<file path="config.mk">
export PLATFORM = asap7
export DESIGN_NAME = decode_ctrl_stage
export DESIGN_NICKNAME = d
export VERILOG_FILES = /design/src/rtl/cpu_ctrl_pkg.sv /design/src/rtl/ctrl_decode_comb.sv /design/src/rtl/decode_ctrl_stage.sv
export SDC_FILE = /design/constraint.sdc
export NUM_CORES = 1
export LEC_CHECK = 0
export ABC_AREA = 0
export BUFFER_PORTS_ARGS = -buffer_cell BUFx4_ASAP7_75t_R
export CORE_ASPECT_RATIO = 0.7
export CORE_MARGIN = 2.5
export CORE_UTILIZATION = 57
export CORNER = BC
export DETAILED_ROUTE_END_ITERATION = 12
export MAX_ROUTING_LAYER = M5
export PLACE_DENSITY = 0.84
export SYNTH_ARGS = -nofsm -noshare
export SYNTH_HDL_FRONTEND = slang
export SYNTH_SLANG_ARGS = --single-unit
</file>
<file path="constraint.sdc">
# times in ps, capacitances in fF
create_clock -name clk -period 420 [get_ports clk]
set_input_delay 84 -clock clk [delete_from_list [all_inputs] [get_ports clk]]
set_output_delay 84 -clock clk [all_outputs]
set_load 1 [all_outputs]
</file>
<file path="src/rtl/cpu_ctrl_pkg.sv">
// Shared control encodings for the main-decode stage: opcodes, ALU/result
// selects and the packed control word carried in the ID/EX register.
package cpu_ctrl_pkg;

  localparam logic [3:0] OP_R = 4'd0;
  localparam logic [3:0] OP_L = 4'd1;
  localparam logic [3:0] OP_S = 4'd2;
  localparam logic [3:0] OP_I = 4'd3;
  localparam logic [3:0] OP_B = 4'd4;
  localparam logic [3:0] OP_J = 4'd5;
  localparam logic [3:0] OP_F = 4'd6;
  localparam logic [3:0] OP_C = 4'd7;

  localparam logic [1:0] ALU_ADD = 2'b00;
  localparam logic [1:0] ALU_BR  = 2'b01;
  localparam logic [1:0] ALU_FN  = 2'b10;

  localparam logic [1:0] RES_ALU  = 2'b00;
  localparam logic [1:0] RES_MEM  = 2'b01;
  localparam logic [1:0] RES_PC   = 2'b10;
  localparam logic [1:0] RES_UNIT = 2'b11;

  typedef struct packed {
    logic [1:0] aluop;
    logic       alusrc;
    logic       branch;
    logic       memwrite;
    logic       a2src;
    logic       regwrite;
    logic [1:0] resmux;
    logic       jump;
    logic       fpu_en;
    logic       crypto_en;
  } ctrl_t;

  localparam ctrl_t CTRL_BUBBLE = '0;

  typedef enum logic {S_IDLE, S_BUSY} mc_state_e;

endpackage

</file>
<file path="src/rtl/ctrl_decode_comb.sv">
// Pure combinational main-decode table: opcode to control word plus illegal flag.
module ctrl_decode_comb
  import cpu_ctrl_pkg::*;
#(
  parameter int OP_W = 4
) (
  input  logic [OP_W-1:0] op,
  output ctrl_t           ctrl,
  output logic            illegal
);

  always_comb begin
    ctrl    = CTRL_BUBBLE;
    illegal = 1'b0;
    // bit 3 and above set means outside the 0..7 opcode space
    if (|op[OP_W-1:3]) begin
      illegal = 1'b1;
    end else begin
      case (op[2:0])
        OP_R[2:0]: begin
          ctrl.aluop = ALU_FN; ctrl.a2src = 1'b1; ctrl.regwrite = 1'b1;
          ctrl.resmux = RES_ALU;
        end
        OP_L[2:0]: begin
          ctrl.aluop = ALU_ADD; ctrl.alusrc = 1'b1; ctrl.regwrite = 1'b1;
          ctrl.resmux = RES_MEM;
        end
        OP_S[2:0]: begin
          ctrl.aluop = ALU_ADD; ctrl.alusrc = 1'b1; ctrl.memwrite = 1'b1;
          ctrl.resmux = RES_MEM;
        end
        OP_I[2:0]: begin
          ctrl.aluop = ALU_FN; ctrl.alusrc = 1'b1; ctrl.regwrite = 1'b1;
          ctrl.resmux = RES_ALU;
        end
        OP_B[2:0]: begin
          ctrl.aluop = ALU_BR; ctrl.branch = 1'b1; ctrl.resmux = RES_PC;
        end
        OP_J[2:0]: begin
          ctrl.regwrite = 1'b1; ctrl.resmux = RES_PC; ctrl.jump = 1'b1;
        end
        OP_F[2:0]: begin
          ctrl.a2src = 1'b1; ctrl.regwrite = 1'b1; ctrl.resmux = RES_UNIT;
          ctrl.fpu_en = 1'b1;
        end
        default: begin
          ctrl.a2src = 1'b1; ctrl.regwrite = 1'b1; ctrl.resmux = RES_UNIT;
          ctrl.crypto_en = 1'b1;
        end
      endcase
    end
  end

endmodule

</file>
<file path="src/rtl/decode_ctrl_stage.sv">
// Registered main-decode stage feeding the ID/EX control register; FPU/crypto
// ops occupy the register for MC_LAT cycles while upstream is stalled.
module decode_ctrl_stage
  import cpu_ctrl_pkg::*;
#(
  parameter int OP_W   = 4,
  parameter int MC_LAT = 4
) (
  input  logic            clk,
  input  logic            rst_n,
  input  logic            in_valid,
  input  logic [OP_W-1:0] op,
  input  logic            stall_in,
  input  logic            flush,
  output logic            stall_out,
  output logic            out_valid,
  output logic [1:0]      ALUop,
  output logic [1:0]      resmux,
  output logic            ALUSrc,
  output logic            branch,
  output logic            memwrite,
  output logic            a2src,
  output logic            regwrite,
  output logic            jump,
  output logic            fpu_en,
  output logic            crypto_en,
  output logic            mc_start,
  output logic            illegal
);

  localparam int CNT_W = $clog2(MC_LAT + 1);

  ctrl_t            dec, ctrl_q;
  logic             dec_ill;
  logic             vld_q, ill_q, mcs_q;
  mc_state_e        state, state_nx;
  logic [CNT_W-1:0] cnt, cnt_nx;
  logic             busy, capture, mc_cap;

  ctrl_decode_comb #(.OP_W(OP_W)) u_dec (
    .op      (op),
    .ctrl    (dec),
    .illegal (dec_ill)
  );

  assign busy    = (state == S_BUSY);
  assign capture = !flush && !stall_in && !busy;
  assign mc_cap  = capture && in_valid && (dec.fpu_en || dec.crypto_en);

  always_comb begin
    state_nx = state;
    cnt_nx   = cnt;
    if (flush) begin
      state_nx = S_IDLE;
      cnt_nx   = '0;
    end else if (stall_in) begin
      state_nx = state;
    end else if (busy) begin
      cnt_nx = cnt - CNT_W'(1);
      if (cnt == CNT_W'(1)) state_nx = S_IDLE;
    end else if (mc_cap && (MC_LAT > 1)) begin
      // first occupancy cycle is the capture itself, so MC_LAT-1 remain
      state_nx = S_BUSY;
      cnt_nx   = CNT_W'(MC_LAT - 1);
    end
  end

  always_ff @(posedge clk or negedge rst_n) begin
    if (!rst_n) begin
      state <= S_IDLE;
      cnt   <= '0;
    end else begin
      state <= state_nx;
      cnt   <= cnt_nx;
    end
  end

  always_ff @(posedge clk or negedge rst_n) begin
    if (!rst_n) begin
      ctrl_q <= CTRL_BUBBLE;
      vld_q  <= 1'b0;
      ill_q  <= 1'b0;
      mcs_q  <= 1'b0;
    end else if (flush) begin
      ctrl_q <= CTRL_BUBBLE;
      vld_q  <= 1'b0;
      ill_q  <= 1'b0;
      mcs_q  <= 1'b0;
    end else if (!capture) begin
      mcs_q <= 1'b0;
    end else begin
      ctrl_q <= in_valid ? dec : CTRL_BUBBLE;
      vld_q  <= in_valid;
      ill_q  <= in_valid && dec_ill;
      mcs_q  <= mc_cap;
    end
  end

  assign stall_out = stall_in | busy;
  assign out_valid = vld_q;
  assign ALUop     = ctrl_q.aluop;
  assign resmux    = ctrl_q.resmux;
  assign ALUSrc    = ctrl_q.alusrc;
  assign branch    = ctrl_q.branch;
  assign memwrite  = ctrl_q.memwrite;
  assign a2src     = ctrl_q.a2src;
  assign regwrite  = ctrl_q.regwrite;
  assign jump      = ctrl_q.jump;
  assign fpu_en    = ctrl_q.fpu_en;
  assign crypto_en = ctrl_q.crypto_en;
  assign mc_start  = mcs_q;
  assign illegal   = ill_q;

endmodule

</file>
==> results.ini, run 1 <==
[global_routing]
overflow = 0
grt_pass1_vias = 879
grtUsageTotal_pct = 4.53
grt_max_degree = 19
grt_pass1_wl_um = 455

[die]
die_area_um2 = 99.9
pin_count = 25
initial_core_util_pct = 63.0
core_um2 = 22.2
die_h_um = 9.15
row_count = 14
dieWidth_um = 10.9

[setup_path]
cp-end-kind = output pin
r2r_slack_ps = 264
arrival_ps = 161
r2r-start = busy$_DFFE_PN0P_
cp_common_cell = BUFx4
critPathBufInv = 4
cp.required_ps = 336
path_cells = BUFx4, INVx4, AND2x2, INVx2, BUFx4
slowest_delay_ps = 20
worstPathMaxFanout = 6
critPathKind = input pin to output pin
r2r_cells = 3
startpoint_type = input pin
r2r_end = ALUop[0]$_DFFE_PN0P_
slowest_stage = BUFx4
cp_top_family = buffers and inverters

[timing]
worst_pin_slew_ps = 53.2
period_minus_slack_ps = 245
finalSetupTns_ps = 0
max_freq_mhz = 4090
rsz0062_at_grt = no
hold_ws_ps = 46.6
hold_viol = 0
slew_headroom_pct = 83.4
fin_ws_ps = 175
post-route-period-util_pct = 58.3
slew_violations = 0
clock_skew_ps = 2.13
setup_viol = 0

[power]
ir_worst_vdd_mv = 3.17
leakage_nw = 9.55
fin_total_pwr_mw = 0.101
p_per_area_nw_per_um2 = 5570

[clock_tree]
clk_pin_slew_ps = 22
cts_resized = 0
clkLatencyLatePin_ps = 33
cts_hold_buf = 0
cts.sinks = 18
cts_setup_buffers = 0
cts_max_level = 1
cts_buffer_depth = 2
cts_tree = built
cts_buffers = 3
clockRootBuffer = BUFx2

[final_layout]
area_delta_synth_final_pct = 29.0
nFillCells = 114
final_core_util_pct = 81.3
n_antenna_cell = 0
finalNetCount = 148
drive_above_1_share_pct = 41.3
design_area_um2 = 18.1
final_cells = 166

[yosys]
ys_seq_elements = 18
syn_inst = 97
yosysWarnings = 1
synth.distinct_cells = 31
yosysSeqAreaShare_pct = 48.7
synth_top_area_cell = DFFASRHQNx1
avgSynthCellArea_um2 = 0.144
synth_area_leaders = DFFASRHQNx1 49%, INVx1 7.2%, AO32x1 6.7%
synth_area_um2 = 14.0
synth_top_area_share_pct = 48.7

[min_path]
min_from = fpu_en$_DFFE_PN0P_
hold_path.class = register to register
min_to = fpu_en$_DFFE_PN0P_
hold_depth = 2

[detailed_routing]
viasPerCell = 6.10
wl_m2_um = 105
m3WireLength_um = 133
drt-total-wl_um = 289
drc = 0
num_vias = 1013
drt-initial-drc-count = 26
ant_nets = 0
wl_per_cell_um = 1.74
first_pass_iters = 3
wl_m4_um = 34

[flow_run]
drv_cap = 0

[placement]
dp_hpwl_um = 235
io_buffers = 24
placedCellCount = 162
place.gp.congestion = 0.539
placed_cell_area_um2 = 17.7
dpl_worst_slack_ps = 175

[outcome]
status = finished, final reports clean

state kept, by name (all words and copies together), names as in the netlist:
name,count
memwrite,1
out_valid,1
ALUop,2
resmux,2
illegal,1
crypto_en,1
cnt,3
ALUSrc,1
busy,1
fpu_en,1
mc_start,1
jump,1
a2src,1
regwrite,1
layout by cell type, fill, tap and decap left out, drive strengths merged, types with 3 or more instances in the layout:
| master | n |
|---|---|
| INV | 26 |
| AO21 | 5 |
| BUF | 28 |
| OR2 | 3 |
| AO32 | 8 |
| DFFASRHQN | 18 |
| OA21 | 5 |
| TIEHI | 18 |
| OR3 | 3 |
| AND2 | 6 |
| XNOR2 | 3 |
cells by family (layout without fill, tap and decap cells):
logic type                count (synthesis)  after routing  synth area share [%]
xor gates and xnor gates                  3              3                  3.54
buffers and inverters                    30             54                  11.2
AOI/OAI and AO/OA                        23             23                  17.9
other                                     1             18                 0.312
and+or+nand+nor                          22             22                  18.3
DFF                                      18             18                  48.7
worst max path at each step:
stage	from	endpoint	slack (ps)	cells after the start
5_1_grt	stall_in	stall_out	173	5
2_1_floorplan	stall_in	stall_out	223	3
3_5_place_dp	stall_in	stall_out	175	5
4_1_cts	stall_in	stall_out	176	5
3_3_place_gp	stall_in	stall_out	177	5
6_report	stall_in	stall_out	175	5
metal layers:
metal	vias to the layer above	GRT usage [%]	part of all wire [%]
M3	76	6.01	46
M1	385	-	-
M4	16	2.33	12
M5	0	1.41	5.5
M7	-	-	0
M2	536	7.41	36
M6	0	-	0
worst register-to-register path, stage by stage (launching register included):
cell         delay [ps]
DFFASRHQNx1          64
AND5x2               41
AND2x4               21
AO32x1               18
area by class of cell:
| cell class | count | area, um^2 | share of cell area [%] |
|---|---|---|---|
| clock buffer | 4 | 0.394 | 2.18 |
| sequential | 18 | 6.82 | 37.7 |
| tie | 18 | 0.787 | 4.35 |
| inverter | 26 | 1.24 | 6.85 |
| multi-input combinational | 48 | 5.57 | 30.8 |
| timing repair buffer | 24 | 2.45 | 13.5 |
| tap | 28 | 0.816 | 4.52 |
power breakdown:
| group | switching (mW) | internal, mW | total [mW] |
|---|---|---|---|
| logic | 0.0115 | 0.0102 | 0.0217 |
| registers | 0.000810 | 0.0383 | 0.0392 |
| clock network | 0.0195 | 0.0204 | 0.0399 |
synthesized netlist by cell type, drive strengths merged:
cell	n
AND4	2
DFFASRHQN	18
BUF	4
OR3	3
OR2	3
AND5	2
AND3	2
OAI21	1
AO33	1
OA21	5
AO21	5
OA211	2
OR4	2
NAND2	2
AND2	6
INV	26
AOI21	1
TIEHI	1
XNOR2	3
AO32	8
Note: power is estimated with default switching activity, not from simulation.
==> run 2: changes to the inputs <==
--- a/config.mk
+++ b/config.mk
@@ -9,11 +9,11 @@
 export BUFFER_PORTS_ARGS = -buffer_cell BUFx4_ASAP7_75t_R
 export CORE_ASPECT_RATIO = 0.7
 export CORE_MARGIN = 2.5
-export CORE_UTILIZATION = 57
+export CORE_UTILIZATION = 53
 export CORNER = BC
 export DETAILED_ROUTE_END_ITERATION = 12
 export MAX_ROUTING_LAYER = M5
-export PLACE_DENSITY = 0.84
+export PLACE_DENSITY = 0.79
 export SYNTH_ARGS = -nofsm -noshare
 export SYNTH_HDL_FRONTEND = slang
 export SYNTH_SLANG_ARGS = --single-unit
==> constraint.sdc (replaced) <==
# times in ps, capacitances in fF
create_clock -name clk -period 240 [get_ports clk]
set_input_delay 48 -clock clk [delete_from_list [all_inputs] [get_ports clk]]
set_output_delay 48 -clock clk [all_outputs]
set_load 1 [all_outputs]
==> run 2 against run 1 <==
  * Count of clock-buffer cells in the layout unchanged
  * Combinational power is 75% higher
  * Via count down 2.7%
  * Die area grew 3.7%
  * Critical path depth is 2 lower
  * Register-to-register slack got worse by 180 ps
  * Total power is 76% higher
  * Critical path type is now register to output pin
  * Largest cell class unchanged
==> results.ini, run 2 (synthesis results as in run 1) <==
[timing]
period_minus_slack_ps = 203
hold_ws_ps = 15.3
finalSetupTns_ps = 0
setup_viol = 0
clock_skew_ps = 1.73
rsz0062_at_grt = no
worst_pin_slew_ps = 50.8
max_freq_mhz = 4920
slew_headroom_pct = 84.1
post-route-period-util_pct = 84.6
hold_viol = 0
fin_ws_ps = 36.9
slew_violations = 0

[detailed_routing]
drt-initial-drc-count = 35
drc = 0
ant_nets = 0
num_vias = 986
first_pass_iters = 3
drt-total-wl_um = 289
wl_per_cell_um = 1.72
viasPerCell = 5.87

[setup_path]
slowest_stage = DFFASRHQNx1
cp.required_ps = 192
cp-end-kind = output pin
worstPathMaxFanout = 8
startpoint_type = register
path_cells = AND2x2, INVx2, BUFx4
arrival_ps = 155
critPathKind = register to output pin
slowest_delay_ps = 64
critPathBufInv = 2
cp_top_family = flip-flops

[power]
ir_worst_vdd_mv = 2.56
fin_total_pwr_mw = 0.177
leakage_nw = 9.55
p_per_area_nw_per_um2 = 9780

[placement]
dpl_worst_slack_ps = 67.3
dp_hpwl_um = 243
place.gp.congestion = 0.552
io_buffers = 24
placedCellCount = 164

[die]
core_um2 = 24.7
die_area_um2 = 104
dieWidth_um = 11.1
initial_core_util_pct = 56.7
die_h_um = 9.30
row_count = 15
pin_count = 25

[clock_tree]
clkLatencyLatePin_ps = 33
cts_buffer_depth = 2
cts.sinks = 18
cts_setup_buffers = 0
cts_resized = 0
clockRootBuffer = BUFx2
cts_tree = built
cts_buffers = 3
cts_max_level = 1
clk_pin_slew_ps = 23
cts_hold_buf = 0

[final_layout]
largest_reg_flops = 3
largest_register = cnt
area_delta_synth_final_pct = 29.5
mostFrequentLayoutCell = BUFx4
drive_above_1_share_pct = 41.3
most-common-layout-cells = 24 x BUFx4, 23 x INVx1, 18 x DFFASRHQNx1, 18 x TIEHIx1, 8 x AO32x1
final_cells = 168
n_antenna_cell = 0
finalNetCount = 148

[global_routing]
overflow = 0
grtUsageTotal_pct = 4.54
grt_pass1_wl_um = 459
grt_pass1_vias = 942
grt_max_degree = 19

[min_path]
hold_path.class = input pin to async pin

[outcome]
status = finished, final reports clean

[flow_run]
drv_cap = 0

run 2: cell counts in the layout (fill, tap and decap cells not counted):
Identical to the previous run, type by type.
run 2: final timing paths:
path	depth (start not counted)	slack [ps]	endpoint	startpoint
worst min register to register	2	47	fpu_en$_DFFE_PN0P_	fpu_en$_DFFE_PN0P_
worst max-delay path	3	37	stall_out	busy$_DFFE_PN0P_
max in group asynchronous	1	213	mc_start$_DFF_PN0_	rst_n
worst min-delay path	1	15	resmux[1]$_DFFE_PN0P_	rst_n
worst max register to register	3	84	memwrite$_DFFE_PN0P_	busy$_DFFE_PN0P_
min in group clk	3	34	cnt[1]$_DFFE_PN0P_	flush
run 2: final cells by class:
class / count / area, um^2
clock buffer: 4 / 0.394
fill: 138 / 6.58
inverter: 26 / 1.24
multi-input combinational: 48 / 5.57
sequential: 18 / 6.82
tap: 30 / 0.875
tie: 18 / 0.787
timing repair buffer: 24 / 2.45
run 2: report_power, final:
part / switching [mW] / internal, mW
clock: 0.0353 / 0.0356
combinational: 0.0201 / 0.0179
sequential: 0.00137 / 0.0671
run 2: per-layer routing:
| metal | GRT usage, % | wire [um] | vias up | share of wire, % |
|---|---|---|---|---|
| M3 | 6.07 | 127 | 62 | 44 |
| M2 | 7.16 | 105 | 518 | 36 |
| M1 | - | - | 385 | - |
| M7 | - | 0 | - | 0 |
| M5 | 1.86 | 23 | 0 | 8.0 |
| M6 | - | 0 | 0 | 0 |
| M4 | 2.17 | 33 | 21 | 11 |
run 2: through the flow:
stage          utilization, %  cell area (um^2)
2_1_floorplan               -              14.8
3_3_place_gp             71.8              17.7
3_5_place_dp             71.8              17.7
4_1_cts                  73.4              18.1
5_1_grt                  73.4              18.1
6_report                 73.4              18.1
run 2: worst reg2reg max path, stage delays in order, from the launching register on:
cell,delay [ps]
DFFASRHQNx1,63
AND5x2,40
AND4x2,28
AO21x2,12
